This run uses the ASAP7 PDK with modified .lib files. The gates' delay, capacitance and power values were changed, so the results differ from those of the original ASAP7. The other PDK files (.lef, .gds, wire RC) are unchanged.

[src/rtl/serial_link_pkg.sv]
// -----------------------------------------------------------------------------
// serial_link_pkg
//   Definitions shared by the serial parity transmitter and receiver.
//   - FSM state encodings (IDLE / DATA / PARITY)
//   - default frame data width
//   - parity mode constants
//   - parity check helper
// -----------------------------------------------------------------------------
package serial_link_pkg;

  // FSM state encodings, kept as plain constants so older tools and the
  // transmitter can share the exact same encoding.
  localparam logic [1:0] ST_IDLE   = 2'd0;
  localparam logic [1:0] ST_DATA   = 2'd1;
  localparam logic [1:0] ST_PARITY = 2'd2;

  // Number of data bits per frame unless overridden.
  localparam int unsigned DEFAULT_DATA_WIDTH = 7;

  // Parity modes.
  localparam int unsigned PARITY_EVEN = 0;
  localparam int unsigned PARITY_ODD  = 1;

  // Returns 1 when the received parity bit does not match the accumulated
  // XOR of the data bits under the selected parity mode.
  function automatic logic parity_fails(input logic acc,
                                        input logic parity_bit,
                                        input logic odd_mode);
    return acc ^ parity_bit ^ odd_mode;
  endfunction

endpackage : serial_link_pkg

[src/rtl/sat_counter.sv]
// -----------------------------------------------------------------------------
// sat_counter
//   Saturating up-counter. Increments by one on every clock edge where
//   inc_en is high, and sticks at all-ones once reached.
//
// Ports
//   clk     in   1      clock, state changes on posedge
//   rst_n   in   1      asynchronous active-low reset, clears the count
//   inc_en  in   1      increment request for this cycle
//   count   out  WIDTH  current count value
// -----------------------------------------------------------------------------
module sat_counter #(
  parameter int unsigned WIDTH = 8
) (
  input  logic             clk,
  input  logic             rst_n,
  input  logic             inc_en,
  output logic [WIDTH-1:0] count
);

  localparam logic [WIDTH-1:0] COUNT_MAX = {WIDTH{1'b1}};
  localparam logic [WIDTH-1:0] COUNT_ONE = {{(WIDTH-1){1'b0}}, 1'b1};

  logic [WIDTH-1:0] count_q;
  logic [WIDTH-1:0] count_d;

  // NOTE: every combinational output gets a default before any condition,
  // so no path leaves it unassigned and no latch is inferred.
  always_comb begin
    count_d = count_q;
    if (inc_en && (count_q != COUNT_MAX)) begin
      count_d = count_q + COUNT_ONE;
    end
  end

  // NOTE: sequential state uses non-blocking assignments so all flops
  // update together from values sampled before the edge.
  always_ff @(posedge clk or negedge rst_n) begin
    if (!rst_n) begin
      count_q <= '0;
    end else begin
      count_q <= count_d;
    end
  end

  assign count = count_q;

endmodule : sat_counter

[src/rtl/serial_parity_receiver.sv]
// -----------------------------------------------------------------------------
// serial_parity_receiver
//   Downstream stage of the parallel-to-serial parity transmitter. Captures
//   one framed serial word per Start pulse (DATA_WIDTH data bits LSB-first,
//   followed by one parity bit), checks parity, and presents the word with a
//   one-cycle Valid strobe. A saturating counter tracks failed frames.
//
// Parameters
//   DATA_WIDTH  data bits per frame (>= 2)
//   PARITY_ODD  0: even parity, 1: odd parity
//   ERR_W       width of ErrorCount
//
// Ports
//   Clock        in   1           clock, state changes on posedge
//   Resetn       in   1           asynchronous active-low reset
//   Start        in   1           high for one cycle alongside data bit 0
//   serialInput  in   1           serial line: data bits, then parity bit
//   dataOut      out  DATA_WIDTH  last received word, held until next Valid
//   Valid        out  1           one-cycle pulse when dataOut/ParityError update
//   ParityError  out  1           last frame failed parity; held between Valids
//   Busy         out  1           frame in progress (state != IDLE)
//   ErrorCount   out  ERR_W       failed frames since reset, saturating
// -----------------------------------------------------------------------------
module serial_parity_receiver #(
  parameter int unsigned DATA_WIDTH = serial_link_pkg::DEFAULT_DATA_WIDTH,
  parameter int unsigned PARITY_ODD = serial_link_pkg::PARITY_EVEN,
  parameter int unsigned ERR_W      = 8
) (
  input  logic                  Clock,
  input  logic                  Resetn,
  input  logic                  Start,
  input  logic                  serialInput,
  output logic [DATA_WIDTH-1:0] dataOut,
  output logic                  Valid,
  output logic                  ParityError,
  output logic                  Busy,
  output logic [ERR_W-1:0]      ErrorCount
);

  import serial_link_pkg::*;

  // One extra bit beyond what DATA_WIDTH needs, so the counter can never
  // wrap within a frame.
  localparam int unsigned CNT_W = $clog2(DATA_WIDTH) + 1;

  localparam logic [CNT_W-1:0] CNT_ONE  = CNT_W'(1);
  // Bit counter value on the edge that samples the last data bit.
  localparam logic [CNT_W-1:0] LAST_BIT = CNT_W'(DATA_WIDTH - 1);
  localparam logic             ODD_BIT  = (PARITY_ODD != 0);

  logic [1:0]            state_q,       state_d;
  logic [DATA_WIDTH-1:0] sr_q,          sr_d;
  logic                  acc_q,         acc_d;
  logic [CNT_W-1:0]      cnt_q,         cnt_d;
  logic [DATA_WIDTH-1:0] data_out_q,    data_out_d;
  logic                  valid_q,       valid_d;
  logic                  parity_err_q,  parity_err_d;
  logic                  err_inc;

  // Incoming bits enter at the MSB and move toward the LSB, so after
  // DATA_WIDTH shifts bit 0 of the word sits at sr[0].
  logic [DATA_WIDTH-1:0] sr_shifted;
  assign sr_shifted = {serialInput, sr_q[DATA_WIDTH-1:1]};

  always_comb begin
    state_d      = state_q;
    sr_d         = sr_q;
    acc_d        = acc_q;
    cnt_d        = cnt_q;
    data_out_d   = data_out_q;
    valid_d      = 1'b0;
    parity_err_d = parity_err_q;
    err_inc      = 1'b0;

    case (state_q)
      ST_IDLE: begin
        if (Start) begin
          sr_d    = sr_shifted;
          acc_d   = serialInput;
          cnt_d   = CNT_ONE;
          state_d = ST_DATA;
        end
      end

      // Start is not looked at here or in PARITY: a new Start pulse during
      // a frame is ignored and the frame completes normally.
      ST_DATA: begin
        sr_d  = sr_shifted;
        acc_d = acc_q ^ serialInput;
        cnt_d = cnt_q + CNT_ONE;
        if (cnt_q == LAST_BIT) begin
          state_d = ST_PARITY;
        end
      end

      ST_PARITY: begin
        data_out_d   = sr_q;
        valid_d      = 1'b1;
        parity_err_d = parity_fails(acc_q, serialInput, ODD_BIT);
        err_inc      = parity_err_d;
        cnt_d        = '0;
        state_d      = ST_IDLE;
      end

      // Unused encoding: recover to IDLE without producing a Valid.
      default: begin
        cnt_d   = '0;
        state_d = ST_IDLE;
      end
    endcase
  end

  // NOTE: every register here, including the shift register, is cleared by
  // reset; a frame interrupted by reset is discarded and leaves no residue.
  always_ff @(posedge Clock or negedge Resetn) begin
    if (!Resetn) begin
      state_q      <= ST_IDLE;
      sr_q         <= '0;
      acc_q        <= 1'b0;
      cnt_q        <= '0;
      data_out_q   <= '0;
      valid_q      <= 1'b0;
      parity_err_q <= 1'b0;
    end else begin
      state_q      <= state_d;
      sr_q         <= sr_d;
      acc_q        <= acc_d;
      cnt_q        <= cnt_d;
      data_out_q   <= data_out_d;
      valid_q      <= valid_d;
      parity_err_q <= parity_err_d;
    end
  end

  sat_counter #(
    .WIDTH (ERR_W)
  ) u_err_counter (
    .clk    (Clock),
    .rst_n  (Resetn),
    .inc_en (err_inc),
    .count  (ErrorCount)
  );

  assign dataOut     = data_out_q;
  assign Valid       = valid_q;
  assign ParityError = parity_err_q;
  assign Busy        = (state_q != ST_IDLE);

endmodule : serial_parity_receiver

[config.mk]
export PLATFORM = asap7
export DESIGN_NAME = serial_parity_receiver
export DESIGN_NICKNAME = d
export VERILOG_FILES = /design/src/rtl/serial_link_pkg.sv /design/src/rtl/sat_counter.sv /design/src/rtl/serial_parity_receiver.sv
export SDC_FILE = /design/constraint.sdc
export NUM_CORES = 1
export LEC_CHECK = 0
export ABC_AREA = 0
export BUFFER_PORTS_ARGS = -buffer_cell BUFx2_ASAP7_75t_R
export CAP_MARGIN = 30
export CORE_MARGIN = 1.2
export CORE_UTILIZATION = 44
export CORNER = TC
export CTS_BUF_LIST = BUFx4_ASAP7_75t_R BUFx8_ASAP7_75t_R
export DETAILED_ROUTE_END_ITERATION = 7
export PLACE_DENSITY = 0.67
export SETUP_SLACK_MARGIN = 40.0
export SLEW_MARGIN = 40
export SYNTH_ARGS = -nofsm -noshare
export SYNTH_HDL_FRONTEND = slang
export SYNTH_HIERARCHICAL = 1
export SYNTH_MINIMUM_KEEP_SIZE = 0
export SYNTH_SLANG_ARGS = --single-unit
export TC_NLDM_LIB_FILES = /design/modified/asap7sc7p5t_AO_RVT_TT_nldm_211120.lib /design/modified/asap7sc7p5t_INVBUF_RVT_TT_nldm_220122.lib /design/modified/asap7sc7p5t_OA_RVT_TT_nldm_211120.lib /design/modified/asap7sc7p5t_SIMPLE_RVT_TT_nldm_211120.lib /design/modified/asap7sc7p5t_SEQ_RVT_TT_nldm_220123.lib
[constraint.sdc]
# times in ps, capacitances in fF
create_clock -name Clock -period 378 [get_ports Clock]
set_clock_uncertainty 5 [all_clocks]
set_input_delay 37.8 -clock Clock [delete_from_list [all_inputs] [get_ports Clock]]
set_output_delay 37.8 -clock Clock [all_outputs]
set_load 1 [all_outputs]
[asap7_excerpts/config.mk]
# Some lines of asap7/config.mk
# The design's config.mk overrides what is set with ?=.
export DONT_USE_CELLS          = *x1p*_ASAP7* *xp*_ASAP7*
export DONT_USE_CELLS          += SDF* ICG*
export MIN_ROUTING_LAYER       ?= M2
export MIN_CLK_ROUTING_LAYER   ?= M4
export MAX_ROUTING_LAYER       ?= M7
[asap7_excerpts/tech.lef]
# Some lines of asap7/lef/asap7_tech_1x_201209.lef
LAYER M2
  TYPE ROUTING ;
  DIRECTION HORIZONTAL ;
  WIDTH 0.018 ;
  PITCH 0.045 0.036 ;
END M2
LAYER M3
  TYPE ROUTING ;
  DIRECTION VERTICAL ;
  PITCH 0.036 ;
  WIDTH 0.018 ;
END M3
LAYER M4
  TYPE ROUTING ;
  DIRECTION HORIZONTAL ;
  PITCH 0.048 ;
  WIDTH 0.024 ;
END M4
LAYER M5
  TYPE ROUTING ;
  DIRECTION VERTICAL ;
  PITCH 0.048 ;
  WIDTH 0.024 ;
END M5
LAYER M6
  TYPE ROUTING ;
  DIRECTION HORIZONTAL ;
  PITCH 0.064 ;
  WIDTH 0.032 ;
END M6
LAYER M7
  TYPE ROUTING ;
  DIRECTION VERTICAL ;
  PITCH 0.064 ;
  WIDTH 0.032 ;
  TYPE ROUTING ;
  DIRECTION VERTICAL ;
END M7
# Some lines of asap7/lef/asap7sc7p5t_28_R_1x_220121a.lef
SITE asap7sc7p5t
  CLASS CORE ;
  SIZE 0.054 BY 0.270 ;
END asap7sc7p5t
[asap7_excerpts/setRC.tcl]
# Some lines of asap7/setRC.tcl
# Resistance in kohm and capacitance in fF, per um of wire. Final timing uses extracted values instead.
set_layer_rc -layer M2 -resistance 4.62311E-02 -capacitance 1.84542E-01
set_layer_rc -layer M3 -resistance 3.63251E-02 -capacitance 1.53955E-01
set_layer_rc -layer M4 -resistance 2.03083E-02 -capacitance 1.89434E-01
set_layer_rc -layer M5 -resistance 1.93005E-02 -capacitance 1.71593E-01
set_layer_rc -layer M6 -resistance 1.18619E-02 -capacitance 1.76146E-01
set_layer_rc -layer M7 -resistance 1.25311E-02 -capacitance 1.47030E-01
set_wire_rc -signal -resistance 3.23151E-02 -capacitance 1.73323E-01
set_wire_rc -clock -resistance 5.13971E-02 -capacitance 1.44549E-01
[asap7_excerpts/modified/cells.lib]
/* modified .lib (not the original values) */
/* An excerpt, not the whole library; the values are the modified ones that the flow read. Cells:
   for some kinds of gate, the type with the most total area after synthesis of the first run. Some
   cells of the worst setup path after synthesis of the first run are included. Delay tables are
   given for some arcs of that path, cut to the rows and columns near its slews and loads. Of an
   arc's conditions, only those that set its delay on the path are kept. Further tables are
   examples, with their first few index points only. Units and nominal conditions, the same in each
   file, are given once. Other cells, attributes and tables are omitted. */
/* /design/modified/asap7sc7p5t_AO_RVT_TT_nldm_211120.lib (modified) */
library (asap7sc7p5t_AO_RVT_TT_nldm_211120) {
  delay_model : table_lookup;
  capacitive_load_unit (1,ff);
  leakage_power_unit : "1pW";
  time_unit : "1ps";
  voltage_unit : "1V";
  nom_voltage : 0.7;
  lu_table_template (delay_template_7x7_x1) {
    variable_1 : input_net_transition;
    variable_2 : total_output_net_capacitance;
  }
  power_lut_template (power_template_7x7_x1) {
    variable_1 : input_transition_time;
    variable_2 : total_output_net_capacitance;
  }
  cell (AOI21x1_ASAP7_75t_R) {
    area : 0.11664;
    leakage_power () {
      value : 71.097;
    }
    pin (Y) {
      direction : output;
      function : "(!A1 * !B) + (!A2 * !B)";
      timing () {
        related_pin : "A1";
        timing_sense : negative_unate;
        timing_type : combinational;
        cell_rise (delay_template_7x7_x1) {
          index_1 ("5, 10, 20");
          index_2 ("0.36, 0.72");
          values ( \
            "4.68767, 5.56433", \
            "5.4032, 6.27154", \
            "6.47081, 7.51613" \
          );
        }
      }
      internal_power () {
        related_pin : "B";
        when : "(!A1 * !A2)";
        rise_power (power_template_7x7_x1) {
          index_1 ("5, 10");
          index_2 ("0.36, 0.72, 1.44");
          values ( \
            "0.205462, 0.208659, 0.21256", \
            "0.200809, 0.204785, 0.208382" \
          );
        }
      }
    }
    pin (A1) {
      direction : input;
      capacitance : 1.3239;
    }
    pin (A2) {
      direction : input;
      capacitance : 1.14631;
    }
    pin (B) {
      direction : input;
      capacitance : 1.3499;
    }
  }
}
/* /design/modified/asap7sc7p5t_INVBUF_RVT_TT_nldm_220122.lib (modified) */
library (asap7sc7p5t_INVBUF_RVT_TT_nldm_211120) {
  lu_table_template (delay_template_7x7_x1) {
    variable_1 : input_net_transition;
    variable_2 : total_output_net_capacitance;
  }
  power_lut_template (power_template_7x7_x1) {
    variable_1 : input_transition_time;
    variable_2 : total_output_net_capacitance;
  }
  cell (BUFx3_ASAP7_75t_R) {
    area : 0.08748;
    pin (Y) {
      direction : output;
      function : "A";
      timing () {
        related_pin : "A";
        timing_sense : positive_unate;
        timing_type : combinational;
        cell_rise (delay_template_7x7_x1) {
          index_1 ("20, 40, 80");
          index_2 ("2.88, 5.76, 11.52");
          values ( \
            "20.7212, 24.5345, 31.6327", \
            "25.5428, 29.4198, 36.6075", \
            "32.0849, 35.9979, 43.1911" \
          );
        }
      }
    }
    pin (A) {
      direction : input;
      capacitance : 0.742916;
    }
  }
  cell (BUFx6f_ASAP7_75t_R) {
    area : 0.1458;
    leakage_power () {
      value : 319.232;
    }
    pin (Y) {
      direction : output;
      function : "A";
    }
    pin (A) {
      direction : input;
      capacitance : 1.41939;
    }
  }
  cell (INVx1_ASAP7_75t_R) {
    area : 0.04374;
    leakage_power () {
      value : 42.4618;
    }
    pin (Y) {
      direction : output;
      function : "!A";
      internal_power () {
        related_pin : "A";
        rise_power (power_template_7x7_x1) {
          index_1 ("5, 10, 20");
          index_2 ("0.72, 1.44");
          values ( \
            "0.113066, 0.116024", \
            "0.1081, 0.110891", \
            "0.106359, 0.108124" \
          );
        }
      }
    }
    pin (A) {
      direction : input;
      capacitance : 0.502142;
    }
  }
  cell (INVx2_ASAP7_75t_R) {
    area : 0.05832;
    pin (Y) {
      direction : output;
      function : "!A";
      timing () {
        related_pin : "A";
        timing_sense : negative_unate;
        timing_type : combinational;
        cell_fall (delay_template_7x7_x1) {
          index_1 ("10, 20");
          index_2 ("1.44, 2.88");
          values ( \
            "6.87115, 9.24901", \
            "9.01938, 12.1988" \
          );
        }
      }
    }
    pin (A) {
      direction : input;
      capacitance : 0.966176;
    }
  }
}
/* /design/modified/asap7sc7p5t_OA_RVT_TT_nldm_211120.lib (modified) */
library (asap7sc7p5t_OA_RVT_TT_nldm_211120) {
  lu_table_template (delay_template_7x7_x1) {
    variable_1 : input_net_transition;
    variable_2 : total_output_net_capacitance;
  }
  cell (OA211x2_ASAP7_75t_R) {
    area : 0.11664;
    leakage_power () {
      value : 131.51;
    }
    pin (Y) {
      direction : output;
      function : "(A1 * B * C) + (A2 * B * C)";
      timing () {
        related_pin : "A1";
        timing_sense : positive_unate;
        timing_type : combinational;
        cell_rise (delay_template_7x7_x1) {
          index_1 ("5, 10, 20");
          index_2 ("1.44, 2.88, 5.76");
          values ( \
            "19.7974, 22.948, 28.2084", \
            "20.8577, 24.0124, 29.2665", \
            "23.1869, 26.3301, 31.5687" \
          );
        }
      }
    }
    pin (A1) {
      direction : input;
      capacitance : 0.405116;
    }
    pin (A2) {
      direction : input;
      capacitance : 0.429034;
    }
    pin (B) {
      direction : input;
      capacitance : 0.326864;
    }
    pin (C) {
      direction : input;
      capacitance : 0.335697;
    }
  }
}
/* /design/modified/asap7sc7p5t_SIMPLE_RVT_TT_nldm_211120.lib (modified) */
library (asap7sc7p5t_SIMPLE_RVT_TT_nldm_211120) {
  lu_table_template (delay_template_7x7_x1) {
    variable_1 : input_net_transition;
    variable_2 : total_output_net_capacitance;
  }
  cell (AND3x1_ASAP7_75t_R) {
    area : 0.08748;
    leakage_power () {
      value : 114.866;
    }
    pin (Y) {
      direction : output;
      function : "(A * B * C)";
      timing () {
        related_pin : "A";
        timing_sense : positive_unate;
        timing_type : combinational;
        cell_rise (delay_template_7x7_x1) {
          index_1 ("5, 10, 20");
          index_2 ("0.72, 1.44, 2.88");
          values ( \
            "12.0468, 14.1271, 17.6848", \
            "12.7595, 14.8658, 18.3827", \
            "14.3358, 16.3816, 19.9331" \
          );
        }
      }
    }
    pin (A) {
      direction : input;
      capacitance : 0.666423;
    }
    pin (B) {
      direction : input;
      capacitance : 0.624907;
    }
    pin (C) {
      direction : input;
      capacitance : 0.624088;
    }
  }
  cell (NAND2x1_ASAP7_75t_R) {
    area : 0.08748;
    leakage_power () {
      value : 62.9525;
    }
    pin (Y) {
      direction : output;
      function : "(!A) + (!B)";
    }
    pin (A) {
      direction : input;
      capacitance : 0.970379;
    }
    pin (B) {
      direction : input;
      capacitance : 0.970524;
    }
  }
  cell (NAND2x2_ASAP7_75t_R) {
    area : 0.1458;
    pin (Y) {
      direction : output;
      function : "(!A) + (!B)";
      timing () {
        related_pin : "A";
        timing_sense : negative_unate;
        timing_type : combinational;
        cell_fall (delay_template_7x7_x1) {
          index_1 ("20, 40, 80");
          index_2 ("5.76, 11.52");
          values ( \
            "9.64007, 14.2102", \
            "11.8054, 16.8401", \
            "14.8818, 20.935" \
          );
        }
      }
    }
    pin (A) {
      direction : input;
      capacitance : 1.88361;
    }
    pin (B) {
      direction : input;
      capacitance : 1.99873;
    }
  }
  cell (NOR2x1_ASAP7_75t_R) {
    area : 0.08748;
    leakage_power () {
      value : 46.7758;
    }
    pin (Y) {
      direction : output;
      function : "(!A * !B)";
      timing () {
        related_pin : "A";
        timing_sense : negative_unate;
        timing_type : combinational;
        cell_rise (delay_template_7x7_x1) {
          index_1 ("20, 40");
          index_2 ("1.44, 2.88, 5.76");
          values ( \
            "10.018, 13.447, 20.2128", \
            "12.3674, 16.4105, 23.4628" \
          );
        }
      }
    }
    pin (A) {
      direction : input;
      capacitance : 0.821115;
    }
    pin (B) {
      direction : input;
      capacitance : 0.834088;
    }
  }
  cell (OR3x1_ASAP7_75t_R) {
    area : 0.08748;
    leakage_power () {
      value : 55.3204;
    }
    pin (Y) {
      direction : output;
      function : "(A) + (B) + (C)";
    }
    pin (A) {
      direction : input;
      capacitance : 0.63883;
    }
    pin (B) {
      direction : input;
      capacitance : 0.597307;
    }
    pin (C) {
      direction : input;
      capacitance : 0.597616;
    }
  }
  cell (OR5x1_ASAP7_75t_R) {
    area : 0.11664;
    pin (Y) {
      direction : output;
      function : "(A) + (B) + (C) + (D) + (E)";
      timing () {
        related_pin : "E";
        timing_sense : positive_unate;
        timing_type : combinational;
        cell_fall (delay_template_7x7_x1) {
          index_1 ("5, 10, 20");
          index_2 ("1.44, 2.88");
          values ( \
            "27.4922, 31.4764", \
            "28.0781, 32.0853", \
            "29.1175, 33.1214" \
          );
        }
      }
    }
    pin (A) {
      direction : input;
      capacitance : 0.557994;
    }
    pin (B) {
      direction : input;
      capacitance : 0.50724;
    }
    pin (C) {
      direction : input;
      capacitance : 0.505446;
    }
    pin (D) {
      direction : input;
      capacitance : 0.506127;
    }
    pin (E) {
      direction : input;
      capacitance : 0.54642;
    }
  }
  cell (TIEHIx1_ASAP7_75t_R) {
    area : 0.04374;
    leakage_power () {
      value : 0.73654;
    }
    pin (H) {
      direction : output;
      function : "1";
    }
  }
  cell (XNOR2x1_ASAP7_75t_R) {
    area : 0.17496;
    leakage_power () {
      value : 167.291;
    }
    pin (Y) {
      direction : output;
      function : "(A * B) + (!A * !B)";
      timing () {
        related_pin : "B";
        timing_sense : negative_unate;
        timing_type : combinational;
        when : "!A";
        cell_rise (delay_template_7x7_x1) {
          index_1 ("10, 20");
          index_2 ("0.72, 1.44");
          values ( \
            "9.66235, 12.1198", \
            "11.7375, 14.3629" \
          );
        }
      }
    }
    pin (A) {
      direction : input;
      capacitance : 1.61073;
    }
    pin (B) {
      direction : input;
      capacitance : 1.60733;
    }
  }
}
/* /design/modified/asap7sc7p5t_SEQ_RVT_TT_nldm_220123.lib (modified) */
library (asap7sc7p5t_SEQ_RVT_TT_nldm_220123) {
  lu_table_template (delay_template_7x7) {
    variable_1 : input_net_transition;
    variable_2 : total_output_net_capacitance;
  }
  power_lut_template (passive_power_template_7x1) {
    variable_1 : input_transition_time;
  }
  cell (DFFASRHQNx1_ASAP7_75t_R) {
    area : 0.37908;
    leakage_power () {
      value : 233.73;
    }
    pin (QN) {
      direction : output;
      function : "IQN";
      timing () {
        related_pin : "CLK";
        timing_sense : non_unate;
        timing_type : rising_edge;
        cell_rise (delay_template_7x7) {
          index_1 ("5, 10");
          index_2 ("1.44, 2.88, 5.76");
          values ( \
            "38.9661, 44.8511, 54.585", \
            "40.155, 46.044, 55.7785" \
          );
        }
      }
    }
    pin (CLK) {
      direction : input;
      capacitance : 0.476786;
      internal_power () {
        when : "(!D * !RESETN * !SETN * !QN)";
        rise_power (passive_power_template_7x1) {
          index_1 ("5, 10");
          values ( \
            "0.202931, 0.200722" \
          );
        }
      }
    }
    pin (D) {
      direction : input;
      capacitance : 0.578529;
    }
    pin (RESETN) {
      direction : input;
      capacitance : 0.761984;
    }
    pin (SETN) {
      direction : input;
      capacitance : 1.11183;
    }
    ff (IQN,IQNN) {
      clear : "!SETN";
      clocked_on : "CLK";
      next_state : "!D";
      preset : "!RESETN";
    }
  }
}
The following results are with the modified .lib, not the original.
# Yosys cells after proc, flatten, opt, wreduce, memory -nomap -nowiden

Index checks and enable logic that the tools add are counted.
W data, S select, Z words.

Bitwise operators: 1
Muxes and demuxes: 11
Eq/ne operators: 6
Add/sub/neg operators: 2
Reduce and logical (&&, ||, !) cells: 6

Operators by type and width:

| operator              | count |
|---|---|
| $pmux W7 S2           | 1 |
| $add A8 B1 Y8 const B | 1 |
| $ne A8 B8 Y1 const B  | 1 |
| $pmux W4 S2           | 1 |
| $mux W7               | 1 |
| $add A4 B1 Y4 const B | 1 |
| $eq A4 B3 Y1 const B  | 1 |
| $mux W2               | 2 |
| $mux W4               | 1 |
| $ne A2 B2 Y1 const B  | 2 |
| $pmux W2 S2           | 1 |
| $reduce_and A2 Y1     | 2 |
| $reduce_bool A2 Y1    | 2 |
| $mux W1               | 3 |
| $eq A2 B1 Y1 const B  | 1 |
| $eq A2 B2 Y1 const B  | 1 |
| $logic_not A2 Y1      | 1 |
| $pmux W1 S2           | 1 |
| $logic_and A1 B1 Y1   | 1 |
| $xor A1 B1 Y1         | 1 |

Output and inout bits: 18
Bits of input ports: 4
Word-level logic and storage cells: 34
Register bits after elaboration: 31

# Depth between registers and ports, before layout

Gate-level depths: netlist of the first run.

Depth in word-level cells: 3
Mapped depth: 7

# By module

The synthesis of the first run kept the hierarchy.

Modules (own cells, without submodules):

| module                 | cells each | times used | area each (µm²) |
|---|---|---|---|
| serial_parity_receiver | 109        | 1          | 16.636 |
| sat_counter            | 39         | 1          | 5.832 |

# Worst setup path before layout of the first run

Ideal clock, no wire load.

Path type: reg2reg
From: register state_q[0]
To: register u_err_counter.count_q[5], in the netlist u_err_counter/count[5]
Cell stages (with the launch flop): 8
Arrival: 174.0 ps
Setup slack: 183.6 ps
Data required time: 357.7 ps
Clock period less this slack: 194.4 ps
Path buffers: 1
Cells stage by stage: DFFASRHQNx1 > BUFx3 > NAND2x2 > NOR2x1 > INVx2 > OR5x1 > OR3x1 > XNOR2x1

Word-level cells in the longest chain between the ends: 3

RTL lines:

| what                   | RTL line                      | source |
|---|---|---|
| start, declared        | serial_parity_receiver.sv:51  | `logic [1:0] state_q, state_d;` |
| start signal, assigned | serial_parity_receiver.sv:125 | `state_q <= state_d;` |
| $eq A2 B2 Y1           | serial_parity_receiver.sv:75  | `case (state_q)` |
| $mux W1                | serial_parity_receiver.sv:75  |  |
| via err_inc            | serial_parity_receiver.sv:58  | `logic err_inc;` |
| $logic_and A1 B1 Y1    | sat_counter.sv:31             | `if (inc_en && (count_q != COUNT_MAX)) begin` |
| end signal, assigned   | sat_counter.sv:42             | `count_q <= count_d;` |
| end, declared          | sat_counter.sv:24             | `logic [WIDTH-1:0] count_q;` |

The timed path passes the listed nets, and every way through them passes these cells.
A chain may end at the register's enable or synchronous reset.

# Final worst setup path of the first run

From: register state_q[1]
To: register u_err_counter.count_q[5], in the netlist u_err_counter/count[5]

Same word-level chain as after synthesis.

# Cells and area after synthesis of the first run, for the excerpt's cell types

Cells by type:

| cell type                     | count | area of all instances (µm²) |
|---|---|---|
| DFFASRHQNx1                   | 31    | 11.751 |
| AOI21x1                       | 15    | 1.750 |
| INVx1                         | 25    | 1.094 |
| OA211x2                       | 9     | 1.050 |
| AND3x1                        | 10    | 0.875 |
| OR3x1                         | 8     | 0.700 |
| XNOR2x1                       | 3     | 0.525 |
| BUFx6f                        | 3     | 0.437 |
| NAND2x1                       | 4     | 0.350 |
| BUFx3                         | 3     | 0.262 |
| NOR2x1                        | 3     | 0.262 |
| INVx2                         | 3     | 0.175 |
| NAND2x2                       | 1     | 0.146 |
| OR5x1                         | 1     | 0.117 |
| TIEHIx1                       | 2     | 0.087 |
| types not in the excerpt (13) | 27    | 2.887 |
| total                         | 148   | 22.468 |

# Cell delays on the worst setup path before layout of the first run

Ideal clock, no wire load.

Path type: reg2reg
Clock arrival at the launching flip-flop: 0.0 ps

Arc by arc:

| cell type   | timing arc | edges      | input slew (ps) | fanout | output load (fF) | arc delay (ps) |
|---|---|---|---|---|---|---|
| DFFASRHQNx1 | CLK->QN    | rise->rise | 0.0             | 7      | 5.00             | 50.8 |
| BUFx3       | A->Y       | rise->rise | 39.3            | 10     | 8.18             | 32.3 |
| NAND2x2     | A->Y       | rise->fall | 25.9            | 10     | 10.25            | 13.9 |
| NOR2x1      | A->Y       | fall->rise | 21.6            | 2      | 1.45             | 10.2 |
| INVx2       | A->Y       | rise->fall | 11.1            | 3      | 1.74             | 7.6 |
| OR5x1       | E->Y       | fall->fall | 8.0             | 3      | 2.00             | 29.4 |
| OR3x1       | C->Y       | fall->fall | 14.0            | 2      | 2.20             | 20.2 |
| XNOR2x1     | B->Y       | fall->rise | 12.1            | 1      | 0.58             | 9.6 |

Arrival: 174.0 ps
Data required time: 357.7 ps
Setup slack: 183.6 ps

The following results are with the modified .lib, not the original.
==> metrics.md, run 1 <==
| Metric | Value |
|---|---|
| Clk slew on worst S/H paths | `about 18 ps` |
| Fin crit period | `approximately 240 ps` |
| Crit path DAT | `roughly 270 ps` |
| Final #Nets | `around 200` |
| Final antenna-violating net count | `0` |
| Power per Cell Area | `around 12000 nW/um^2` |
| GR Util M3 | `a little over a tenth` |
| Main synth FF type | `DFFASRHQNx1` |
| Setup violations, final | `0` |
| Routing usage on M2 | `between 10% and 20%` |
| Largest net degree at the start of global routing | `32` |
| Die ar. | `between 90 and 100 sq um` |
| Switching share of power | `a little over two fifths` |
| # DRC | `0` |
| Final worst-path cycle share | `64.40%` |
| Crit-path max FO | `20` |
| Design Power | `approximately 300 uW` |
| Area leader, netlist | `DFFASRHQNx1` |
| Max Clk Rate | `between 4000 and 5000 MHz` |
| Share of the synthesized area in the top cell type | `52.30%` |
| Gpl congestion | `roughly 0.53` |
| Internal power | `~180 uW` |
| Cells after Synth | `roughly 150` |
| CTS tree | `done` |
| Main area contributors after synthesis | `DFFASRHQNx1 (52%), AOI21x1 (7.8%), INVx1 (4.9%), OA211x2 (4.7%), AND3x1 (3.9%)` |
| Clock latency on the worst-skew pair | `just under 50 ps` |
| Die Width | `approximately 9.5 um` |
| Leakage | `around 13 nW` |
| Outcome | `finished clean` |
| Post-Route WL | `~380 um` |
| Sequential share of power | `around 46%` |
| Root buffer cell | `BUFx4` |
| Cell with the most instances after synthesis | `DFFASRHQNx1` |
| DP HPWL | `around 280 um` |
| Post-synth ARST share | `100.0%` |
| GRT Max-Usage Layer | `M2` |
| Wirelength per Cell | `1.526 um` |
| Post-route cell area | `26.48 sq um` |
| Clk sinks | `31` |
| Pre-CTS setup slack | `138.6 ps` |
| Final Hold Viols | `0` |
| GRT overflow | `0` |
| RSZ-0062 raised after global routing | `no` |
| Register area | `11.75 sq um` |
| GR M4 Demand/Resource | `between 2 and 2.5%` |
| Unique masters post-synth | `28` |
| Mapped Area | `approximately 22 sq um` |
| First-pass GRT wire length | `between 600 and 700 um` |
| Setup_tns | `0 ps` |
| Hold/Removal Path Class | `in2async` |
| CP startpoint kind | `flip-flop` |
| Slew @ Worst Pin | `~130 ps` |
| Syn avg cell area | `0.1518 sq um` |
| Cts hold-fix bufs | `0` |
| Clock buffer count from CTS | `5` |
| CP Class | `reg2reg` |
| Post-CTS sizing | `0` |
| Post-Place Cell Area | `~26 sq um` |
| H-tree levels | `2` |
| Area delta synth->final | `17.84%` |
| MaxCap Viol Count | `0` |
| Starting DRT DRC Count | `between 50 and 60` |
| Initial core utilization | `a little under half` |
| All-Layer GR Usage | `under 10%` |
| Postcts setup bufs | `0` |
| Die Y | `around 9.5 um` |
| Vias in the first global route | `around 1400` |
| Final worst slack | `about 130 ps` |
| Yosys reg bits | `31` |
| DR vias | `1489` |
| Required @ worst endpoint | `~410 ps` |
| Synth warn | `33` |
| I/O Pins | `22` |
| Peak supply drop | `between 0.002 and 0.0025 V` |
| Post-synth top cells | `DFFASRHQNx1 (31), INVx1 (25), AOI21x1 (15)` |
| Avg Vias per Cell | `approximately 6` |
| Core ar. | `47.75 sq um` |
| Combinational cell fraction of total power | `a little under two fifths` |
| Net switching component of the power | `between 100 and 150 uW` |
| Share of cells above drive strength 1 | `between 20% and 30%` |
| Bufs on Longest Clock Path | `2` |
| # fillers | `between 200 and 300` |
| Max Slew Vio Count | `0` |
| Sequential fraction of the synthesis area | `a little over half` |
| Crit. End Element | `flip-flop` |
| Core Rows | `25` |
| Ant. Diodes | `0` |
| PortBufs | `21` |
| Clk pwr share | `between 10% and 20%` |
| Slew headroom | `between 60% and 70%` |
| Area of the multi-input gates | `between 8 and 9 sq um` |
| DRT Pass-1 Iters | `2` |
-- cells by family (layout without fill, tap and decap cells) --
kind of cell	count (synthesis)	in the layout	share of synthesized area, %
buf+inv	36	56	9.604
xor+xnor	4	4	3.050
other cells	2	31	0.3894
flops	31	31	52.30
compound gates	35	35	17.72
simple gates	40	40	16.94
-- critical path, cell delays in order (launching register included) --
cell and delay, ps:
DFFASRHQNx1 77, INVx2 42, NAND2x2 19, NOR2x1 12, INVx2 8, OR5x1 31
OR3x1 21, XNOR2x1 11
-- routing by layer --
metal	up-vias	wire [um]	share of wire, %
M2	828	144	38
M4	23	33	8.8
M1	551	-	-
M5	0	14	3.7
M6	0	0	0
M3	87	184	49
M7	-	0	0
-- power groups by stage --
stage / Sequential (mW) / Clock (mW) / Combinational, mW
2_1_floorplan: 0.132 / 0 / 0.109
3_3_place_gp: 0.141 / 0 / 0.115
3_5_place_dp: 0.143 / 0 / 0.117
4_1_cts: 0.141 / 0.0537 / 0.117
5_1_grt: 0.144 / 0.0569 / 0.124
6_report: 0.141 / 0.0525 / 0.116
-- final timing paths --
kind,start,end,slack (ps),cells after the start
setup reg to reg,state_q[1],u_err_counter/count[5],135,7
hold reg to reg,dataOut[0],dataOut[0],33,1
max in group asynchronous,Resetn,cnt_q[0],332,1
hold / removal,Resetn,dataOut[2],13,1
setup / recovery,state_q[1],u_err_counter/count[5],135,7
min in group Clock,serialInput,ParityError,17,3
-- flip-flops by register name, indices dropped and copies added (netlist names) --
name / count
acc_q: 1
state_q: 2
u_err_counter/count: 8
ParityError: 1
cnt_q: 4
dataOut: 7
Valid: 1
sr_q: 7
-- stage by stage --
| step | utilization, % | hold WS [ps] | cells |
|---|---|---|---|
| CTS | 55.45 | 13.11 | 247 |
| detailed placement | 54.11 | 32.97 | 240 |
| global route | 55.45 | 14.32 | 247 |
| finish | 55.45 | 12.63 | 247 |
| floorplan | - | 18.20 | 177 |
| global placement | 54.11 | 32.85 | 240 |
-- placed cells by master (no fill, tap or decap), drive strengths merged --
cell type / synthesis / routed
DFFASRHQN: 31 / 31
TIEHI: 2 / 31
INV: 28 / 30
BUF: 8 / 26
AOI21: 15 / 15
AND3: 10 / 10
OA211: 9 / 9
OR3: 8 / 8
NAND2: 5 / 5
OR4: 5 / 5
OAI21: 4 / 4
NOR2: 4 / 4
AND4: 3 / 3
AO21: 3 / 3
OA21: 3 / 3
AND2: 3 / 3
XNOR2: 3 / 3
XOR2: 1 / 1
AND5: 1 / 1
OA22: 1 / 1
OR5: 1 / 1
-- layout make-up --
class / instances / area share [%]
multi-input combinational: 79 / 31.99
tap: 50 / 5.507
clock buffer: 5 / 1.927
inverter: 28 / 4.791
timing repair buffer: 21 / 5.782
sequential: 31 / 44.38
tie: 31 / 5.121
clock inverter: 2 / 0.4956
No activity file was read; power rests on OpenSTA's default activity.
==> run 2: changes to the inputs <==
==> constraint.sdc (replaced) <==
# times in ps, capacitances in fF
create_clock -name Clock -period 250 [get_ports Clock]
set_clock_uncertainty 5 [all_clocks]
set_input_delay 25 -clock Clock [delete_from_list [all_inputs] [get_ports Clock]]
set_output_delay 25 -clock Clock [all_outputs]
set_load 1 [all_outputs]
The following results are with the modified .lib, not the original.
==> run 2 against run 1 <==
Compared with the run above:
- the run now ends with hold timing unresolved
- non-clock buffer count is 2 higher
- total power is 52% higher
- cell count is 1.2% higher
- largest cell class unchanged
==> metrics.md, run 2 (synthesis gave the netlist of run 1 again) <==
| Metric | Value |
|---|---|
| Core Rows | `25 (unchanged)` |
| Crit path DAT | `172 ps (-103 ps)` |
| Outcome | `complete, but fails checks` |
| DR vias | `1465 (-1.6%)` |
| Switching share of power | `41.67% (-0.26 points)` |
| Core ar. | `47.75 sq um (unchanged)` |
| Setup violations, final | `0 (unchanged)` |
| Starting DRT DRC Count | `43 (-17%)` |
| I/O Pins | `22 (unchanged)` |
| Die ar. | `91.11 sq um (unchanged)` |
| Ant. Diodes | `0 (unchanged)` |
| Combinational cell fraction of total power | `39.4% (+1.9 points)` |
| Net switching component of the power | `195.3 uW (+51%)` |
| Slew headroom | `61.02% (+0.40 points)` |
| CP delay by family, top | `flip-flops` |
| MaxCap Viol Count | `0 (unchanged)` |
| CP max-delay cell | `DFFASRHQNx1` |
| Pre-CTS setup slack | `62.98 ps (-75.62 ps)` |
| Fin crit period | `approximately 200 ps` |
| RSZ-0062 raised after global routing | `no` |
| CTS tree | `done` |
| Crit-path max FO | `10 (-50%)` |
| Power per Cell Area | `17570 nW/um^2 (+50%)` |
| Vias in the first global route | `1404 (+0.65%)` |
| Bufs on Longest Clock Path | `2 (unchanged)` |
| Postcts setup bufs | `0 (unchanged)` |
| Clock buffer count from CTS | `5 (unchanged)` |
| Post-Route WL | `374 um (-0.80%)` |
| Reg2reg path depth | `7 (unchanged)` |
| Required @ worst endpoint | `220 ps (-189 ps)` |
| Most frequent cells in the layout | `DFFASRHQNx1 (31), TIEHIx1 (31), INVx1 (26)` |
| H-tree levels | `2 (unchanged)` |
| Initial core utilization | `47.05% (unchanged)` |
| DP HPWL | `285.2 um (+0.28%)` |
| Clk pwr share | `16.7% (-0.3 points)` |
| Max Clk Rate | `between 4000 and 5000 MHz` |
| Avg Vias per Cell | `5.860 (-2.8%)` |
| Share of cells above drive strength 1 | `26.50% (+0.61 points)` |
| Final hold slack | `-0.9790 ps (-13.61 ps)` |
| Critical path depth in cells | `3 (-4)` |
| Final antenna-violating net count | `0 (unchanged)` |
| Design Power | `468.7 uW (+52%)` |
| Area delta synth->final | `18.75%` |
| Root buffer cell | `BUFx4` |
| Clock latency on the worst-skew pair | `49 ps (about the same)` |
| Final Hold Viols | `1 (+1)` |
| Setup_tns | `0 ps (unchanged)` |
| GRT overflow | `0 (unchanged)` |
| Hold/Removal Path Class | `in2async` |
| PortBufs | `21 (unchanged)` |
| Worst path cell trace | `BUFx3, NAND2x1, BUFx2` |
| Max reg flops | `8 (unchanged)` |
| Crit path buffers/inverters | `2 (unchanged)` |
| CP max stage delay | `62 ps (-16 ps)` |
| Die Y | `9.545 um (unchanged)` |
| Clk sinks | `31 (unchanged)` |
| # DRC | `0 (unchanged)` |
| Max Slew Vio Count | `0 (unchanged)` |
| Gpl congestion | `0.5345 (+0.66%)` |
| First-pass GRT wire length | `633 um (-1.2%)` |
| All-Layer GR Usage | `5.469% (-0.13 points)` |
| CP startpoint kind | `flip-flop` |
| Wirelength per Cell | `1.496 um (-2.0%)` |
| Post-CTS sizing | `0 (unchanged)` |
| Slew @ Worst Pin | `124.7 ps (-1.273 ps)` |
| Die Width | `9.545 um (unchanged)` |
| Final worst slack | `48.29 ps (-86.28 ps)` |
| CP Class | `reg2out` |
| Final #Nets | `203 (+1.0%)` |
| DRT Pass-1 Iters | `2 (unchanged)` |
| Leakage | `13.06 nW (+2.3%)` |
| Crit. End Element | `primary output` |
| Clk slew on worst S/H paths | `18 ps (about the same)` |
| Largest net degree at the start of global routing | `32 (unchanged)` |
| Peak supply drop | `0.003750 V (+77%)` |
| Final worst-path cycle share | `80.69%` |
| Failing checks | `hold timing` |
| Internal power | `273.4 uW (+52%)` |
| Sequential share of power | `43.9% (-1.6 points)` |
| Cts hold-fix bufs | `0 (unchanged)` |
## run 2: changes by cell type in the layout (fill, tap and decap cells not counted), sizes merged
cell / change
BUF: +2
INV: +1
## run 2: stage by stage
step / instances / instance area (sq um) / utilization, % / hold WS, ps
after floorplan: 177 / 23.74 / - / 5.398
after global placement: 242 / 26.01 / 54.47 / 32.82
after detailed placement: 242 / 26.01 / 54.47 / 32.80
after CTS: 250 / 26.68 / 55.88 / 0.6900
after global routing: 250 / 26.68 / 55.88 / 0.3947
final: 250 / 26.68 / 55.88 / -0.9790
## run 2: worst paths after layout
path / startpoint / endpoint / slack (ps)
setup reg to reg: state_q[1] / u_err_counter/count[5] / 60
min in group Clock: serialInput / ParityError / 5
max in group asynchronous: Resetn / u_err_counter/count[3] / 217
hold / removal: Resetn / dataOut[2] / -1
hold reg to reg: dataOut[1] / dataOut[1] / 33
setup / recovery: state_q[0] / Busy / 48
## run 2: metal layers
metal  share of wire, %  GRT usage, %  vias up  wire (um)
M2                   39         11.94      812        146
M5                  3.7         2.184        0         14
M6                    0             0        0          0
M4                  8.3         2.009       20         31
M7                    0             0        -          0
M3                   49         10.64       74        182
M1                    -             -      559          -
## run 2: final cells by class
cell class              instances  area [sq um]
clock inverters                 3        0.1604
well taps                      50         1.458
multi-input cells              79         8.471
tie cells                      31         1.356
clock buffers                   5        0.5103
flip-flops and latches         31         11.75
inverters                      28         1.268
fillers                       278         21.07
repair buffers                 23         1.706
## run 2: power groups by stage
| stage | clock, mW | sequential, mW | combinational (mW) |
|---|---|---|---|
| after CTS | 0.0803 | 0.206 | 0.186 |
| final | 0.0785 | 0.206 | 0.184 |
| after floorplan | 0 | 0.199 | 0.165 |
| after global placement | 0 | 0.207 | 0.183 |
| after detailed placement | 0 | 0.209 | 0.185 |
| after global routing | 0.0853 | 0.210 | 0.197 |
==> run 3: changes to the inputs <==
--- a/config.mk
+++ b/config.mk
@@ -5,7 +5,7 @@
 export SDC_FILE = /design/constraint.sdc
 export NUM_CORES = 1
 export LEC_CHECK = 0
-export ABC_AREA = 0
+export ABC_AREA = 1
 export BUFFER_PORTS_ARGS = -buffer_cell BUFx2_ASAP7_75t_R
 export CAP_MARGIN = 30
 export CORE_MARGIN = 1.2
==> constraint.sdc (replaced) <==
# times in ps, capacitances in fF
create_clock -name Clock -period 200 [get_ports Clock]
set_clock_uncertainty 5 [all_clocks]
set_input_delay 20 -clock Clock [delete_from_list [all_inputs] [get_ports Clock]]
set_output_delay 20 -clock Clock [all_outputs]
set_load 1 [all_outputs]
The following results are with the modified .lib, not the original.
==> run 3 against run 2 <==
Compared with the run above:
- the flow now finishes without violations
- clock power increased by 34%
- global-route usage decreased by 0.69 points
- hold slack improved by 2.5 ps
- synthesized area increased by 7.1%
- critical path type unchanged
- combinational power increased by 46%
- count of clock-buffer cells in the layout unchanged
- sequential cell count unchanged
- via count increased by 3.0%
==> metrics.md, run 3 <==
| Metric | Value |
|---|---|
| CTS tree | `done` |
| Mapped Area | `24.06 sq um (+7.1%)` |
| Main area contributors after synthesis | `DFFASRHQNx1 (49%), NOR2x1 (11%), AO21x1 (5.1%), INVx1 (5.1%), AOI21x1 (4.8%)` |
| CP Launch Point | `state_q[1]` |
| Final antenna-violating net count | `0 (unchanged)` |
| Max Clk Rate | `roughly 6300 MHz` |
| PortBufs | `21 (unchanged)` |
| Gpl congestion | `0.5184 (-3.0%)` |
| DP HPWL | `257.1 um (-9.9%)` |
| Main synth FF type | `DFFASRHQNx1` |
| Share of the synthesized area in the top cell type | `48.85% (-3.5 points)` |
| Synth warn | `33 (unchanged)` |
| Cells after Synth | `166 (+12%)` |
| Clock latency on the worst-skew pair | `50 ps (about the same)` |
| DRT Pass-1 Iters | `3 (+1)` |
| Hold path startpoint | `serialInput` |
| FF-to-FF Start | `state_q[1]` |
| Crit. End Element | `primary output` |
| Fin crit period | `159.6 ps` |
| Hold/Removal Path Class | `in2reg` |
| Share of cells above drive strength 1 | `34.30% (+7.8 points)` |
| Yosys reg bits | `31 (unchanged)` |
| Core Rows | `26 (+4.0%)` |
| # DRC | `0 (unchanged)` |
| Required @ worst endpoint | `175 ps (-45 ps)` |
| Outcome | `finished clean` |
| R2R Setup Slk | `42 ps (-18 ps)` |
| Ant. Diodes | `0 (unchanged)` |
| Leakage | `16.77 nW (+28%)` |
| I/O Pins | `22 (unchanged)` |
| Crit path DAT | `135 ps (-37 ps)` |
| Initial core utilization | `46.66% (-0.39 points)` |
| Syn avg cell area | `0.1449 sq um (-4.5%)` |
| Sequential fraction of the synthesis area | `48.85% (-3.5 points)` |
| Non-Filler Instances | `294 (+18%)` |
| Slew headroom | `59.91% (-1.1 points)` |
| Slew @ Worst Pin | `128.3 ps (+3.544 ps)` |
| Core ar. | `51.55 sq um (+8.0%)` |
| Setup violations, final | `0 (unchanged)` |
| Root buffer cell | `BUFx4` |
| # fillers | `282 (+1.4%)` |
| M4 WL | `20 um (-35%)` |
| Final Hold Viols | `0 (-1)` |
| Wirelength per Cell | `1.194 um (-20%)` |
| Clock buffer count from CTS | `5 (unchanged)` |
| Area delta synth->final | `26.91%` |
| Crit-path max FO | `5 (-5)` |
| Unique masters post-synth | `25 (-11%)` |
| Max Slew Vio Count | `0 (unchanged)` |
| RSZ-0062 raised after global routing | `yes` |
| DP Cell Count | `266 (+9.9%)` |
| Clk slew on worst S/H paths | `19 ps (about the same)` |
| Bufs on Longest Clock Path | `2 (unchanged)` |
| Starting DRT DRC Count | `23 (-47%)` |
| WHS Path Cells | `5` |
| Clk sinks | `31 (unchanged)` |
| Die Y | `9.794 um (+2.6%)` |
| MaxCap Viol Count | `0 (unchanged)` |
| Peak supply drop | `0.004276 V (+14%)` |
| Max reg flops | `8 (unchanged)` |
| Final worst-path cycle share | `approximately 80%` |
| Die Width | `9.794 um (+2.6%)` |
| Die ar. | `95.92 sq um (+5.3%)` |
| Area leader, netlist | `DFFASRHQNx1` |
| Vias in the first global route | `1345 (-4.2%)` |
| CP endpoint | `Busy` |
| Power per Cell Area | `19580 nW/um^2 (+11%)` |
| DR vias | `1509 (+3.0%)` |
| Final #Nets | `245 (+21%)` |
| Post-synth ARST share | `100.0% (unchanged)` |
| M3 routed WL | `169 um (-7.1%)` |
| Reg2reg path depth | `9 (+2)` |
| Post-Route WL | `351 um (-6.1%)` |
| Post-synth top cells | `DFFASRHQNx1 (31), NOR2x1 (30), INVx1 (28)` |
| H-tree levels | `2 (unchanged)` |
| First-pass GRT wire length | `602 um (-4.9%)` |
| CP startpoint kind | `flip-flop` |
| M2 Routed Length | `150 um (+2.7%)` |
| Setup_tns | `0 ps (unchanged)` |
| Largest net degree at the start of global routing | `32 (unchanged)` |
| Most frequent cells in the layout | `DFFASRHQNx1 (31), TIEHIx1 (31), NOR2x1 (29)` |
| Avg Vias per Cell | `5.133 (-12%)` |
| CP Class | `reg2out` |
| All-Layer GR Usage | `4.780% (-0.69 points)` |
| GRT overflow | `0 (unchanged)` |
| Cell with the most instances after synthesis | `DFFASRHQNx1` |
| RR Endpoint | `u_err_counter/count[4]` |
## run 3: changes by cell type after synthesis, sizes merged, moves of 6 or more
cell	change
AO21	+12
NOR2	+32
OA211	-9
AND3	-6
OR3	-8
INV	+6
## run 3: through the flow
step                      worst slack, ps  instance area (sq um)  util, %  hold WS (ps)  power [mW]
final                               40.39                  30.53    59.22         1.473      0.5977
after global routing                33.96                  30.53    59.22         1.041      0.6315
after CTS                           34.87                  29.36    56.96        0.5680      0.5886
after detailed placement            51.33                  28.05    54.41         34.31      0.4761
after global placement              53.05                  28.05    54.41         34.06      0.4741
after floorplan                     19.20                  25.47        -        0.3977      0.4273
## run 3: where the power goes
part | leakage (nW) | total, mW | switching (mW) | internal (mW)
Clock | 0.657 | 0.105 | 0.0653 | 0.0396
Combinational | 12.1 | 0.268 | 0.151 | 0.116
Sequential | 3.99 | 0.225 | 0.0429 | 0.182
## run 3: per-layer routing
layer | GRT usage, % | part of all wire (%)
M2 | 11.70 | 43
M3 | 8.368 | 48
M4 | 1.832 | 5.7
M5 | 1.598 | 2.8
M6 | 0 | 0
M7 | 0 | 0
## run 3: cell type report
class,instances,area (sq um),area share (%)
clock buffer,5,0.5103,1.671
clock inverter,3,0.2187,0.7163
inverter,34,1.662,5.444
multi-input combinational,96,10.18,33.33
sequential,31,11.75,38.49
tap,52,1.516,4.967
tie,31,1.356,4.441
timing repair buffer,42,3.339,10.94
## run 3: worst min path at each step
stage               slack (ps)          end
floorplan                  0.4  ParityError
global placement            34      sr_q[0]
detailed placement          34      sr_q[0]
CTS                        0.6        acc_q
global route                 1        acc_q
finish                       1        acc_q
## run 3: cells by family after synthesis
group	after synthesis	share of synthesized area [%]
simple gates	62	25.82
buf+inv	37	8.970
compound gates	33	15.33
flops	31	48.85
other cells	2	0.3636
xor+xnor	1	0.6667
## run 3: critical path: stages (launching register included)
cell	delay [ps]
DFFASRHQNx1	48
NAND2x1	17
BUFx3	19
## run 3: what timing repair did
item,CTS,global route
pin swaps,0,1
gates resized for setup,1,2
hold buffers,3,0
setup buffers,4,13
endpoints found under the hold margin,39,0
endpoints found under the setup margin,5,8
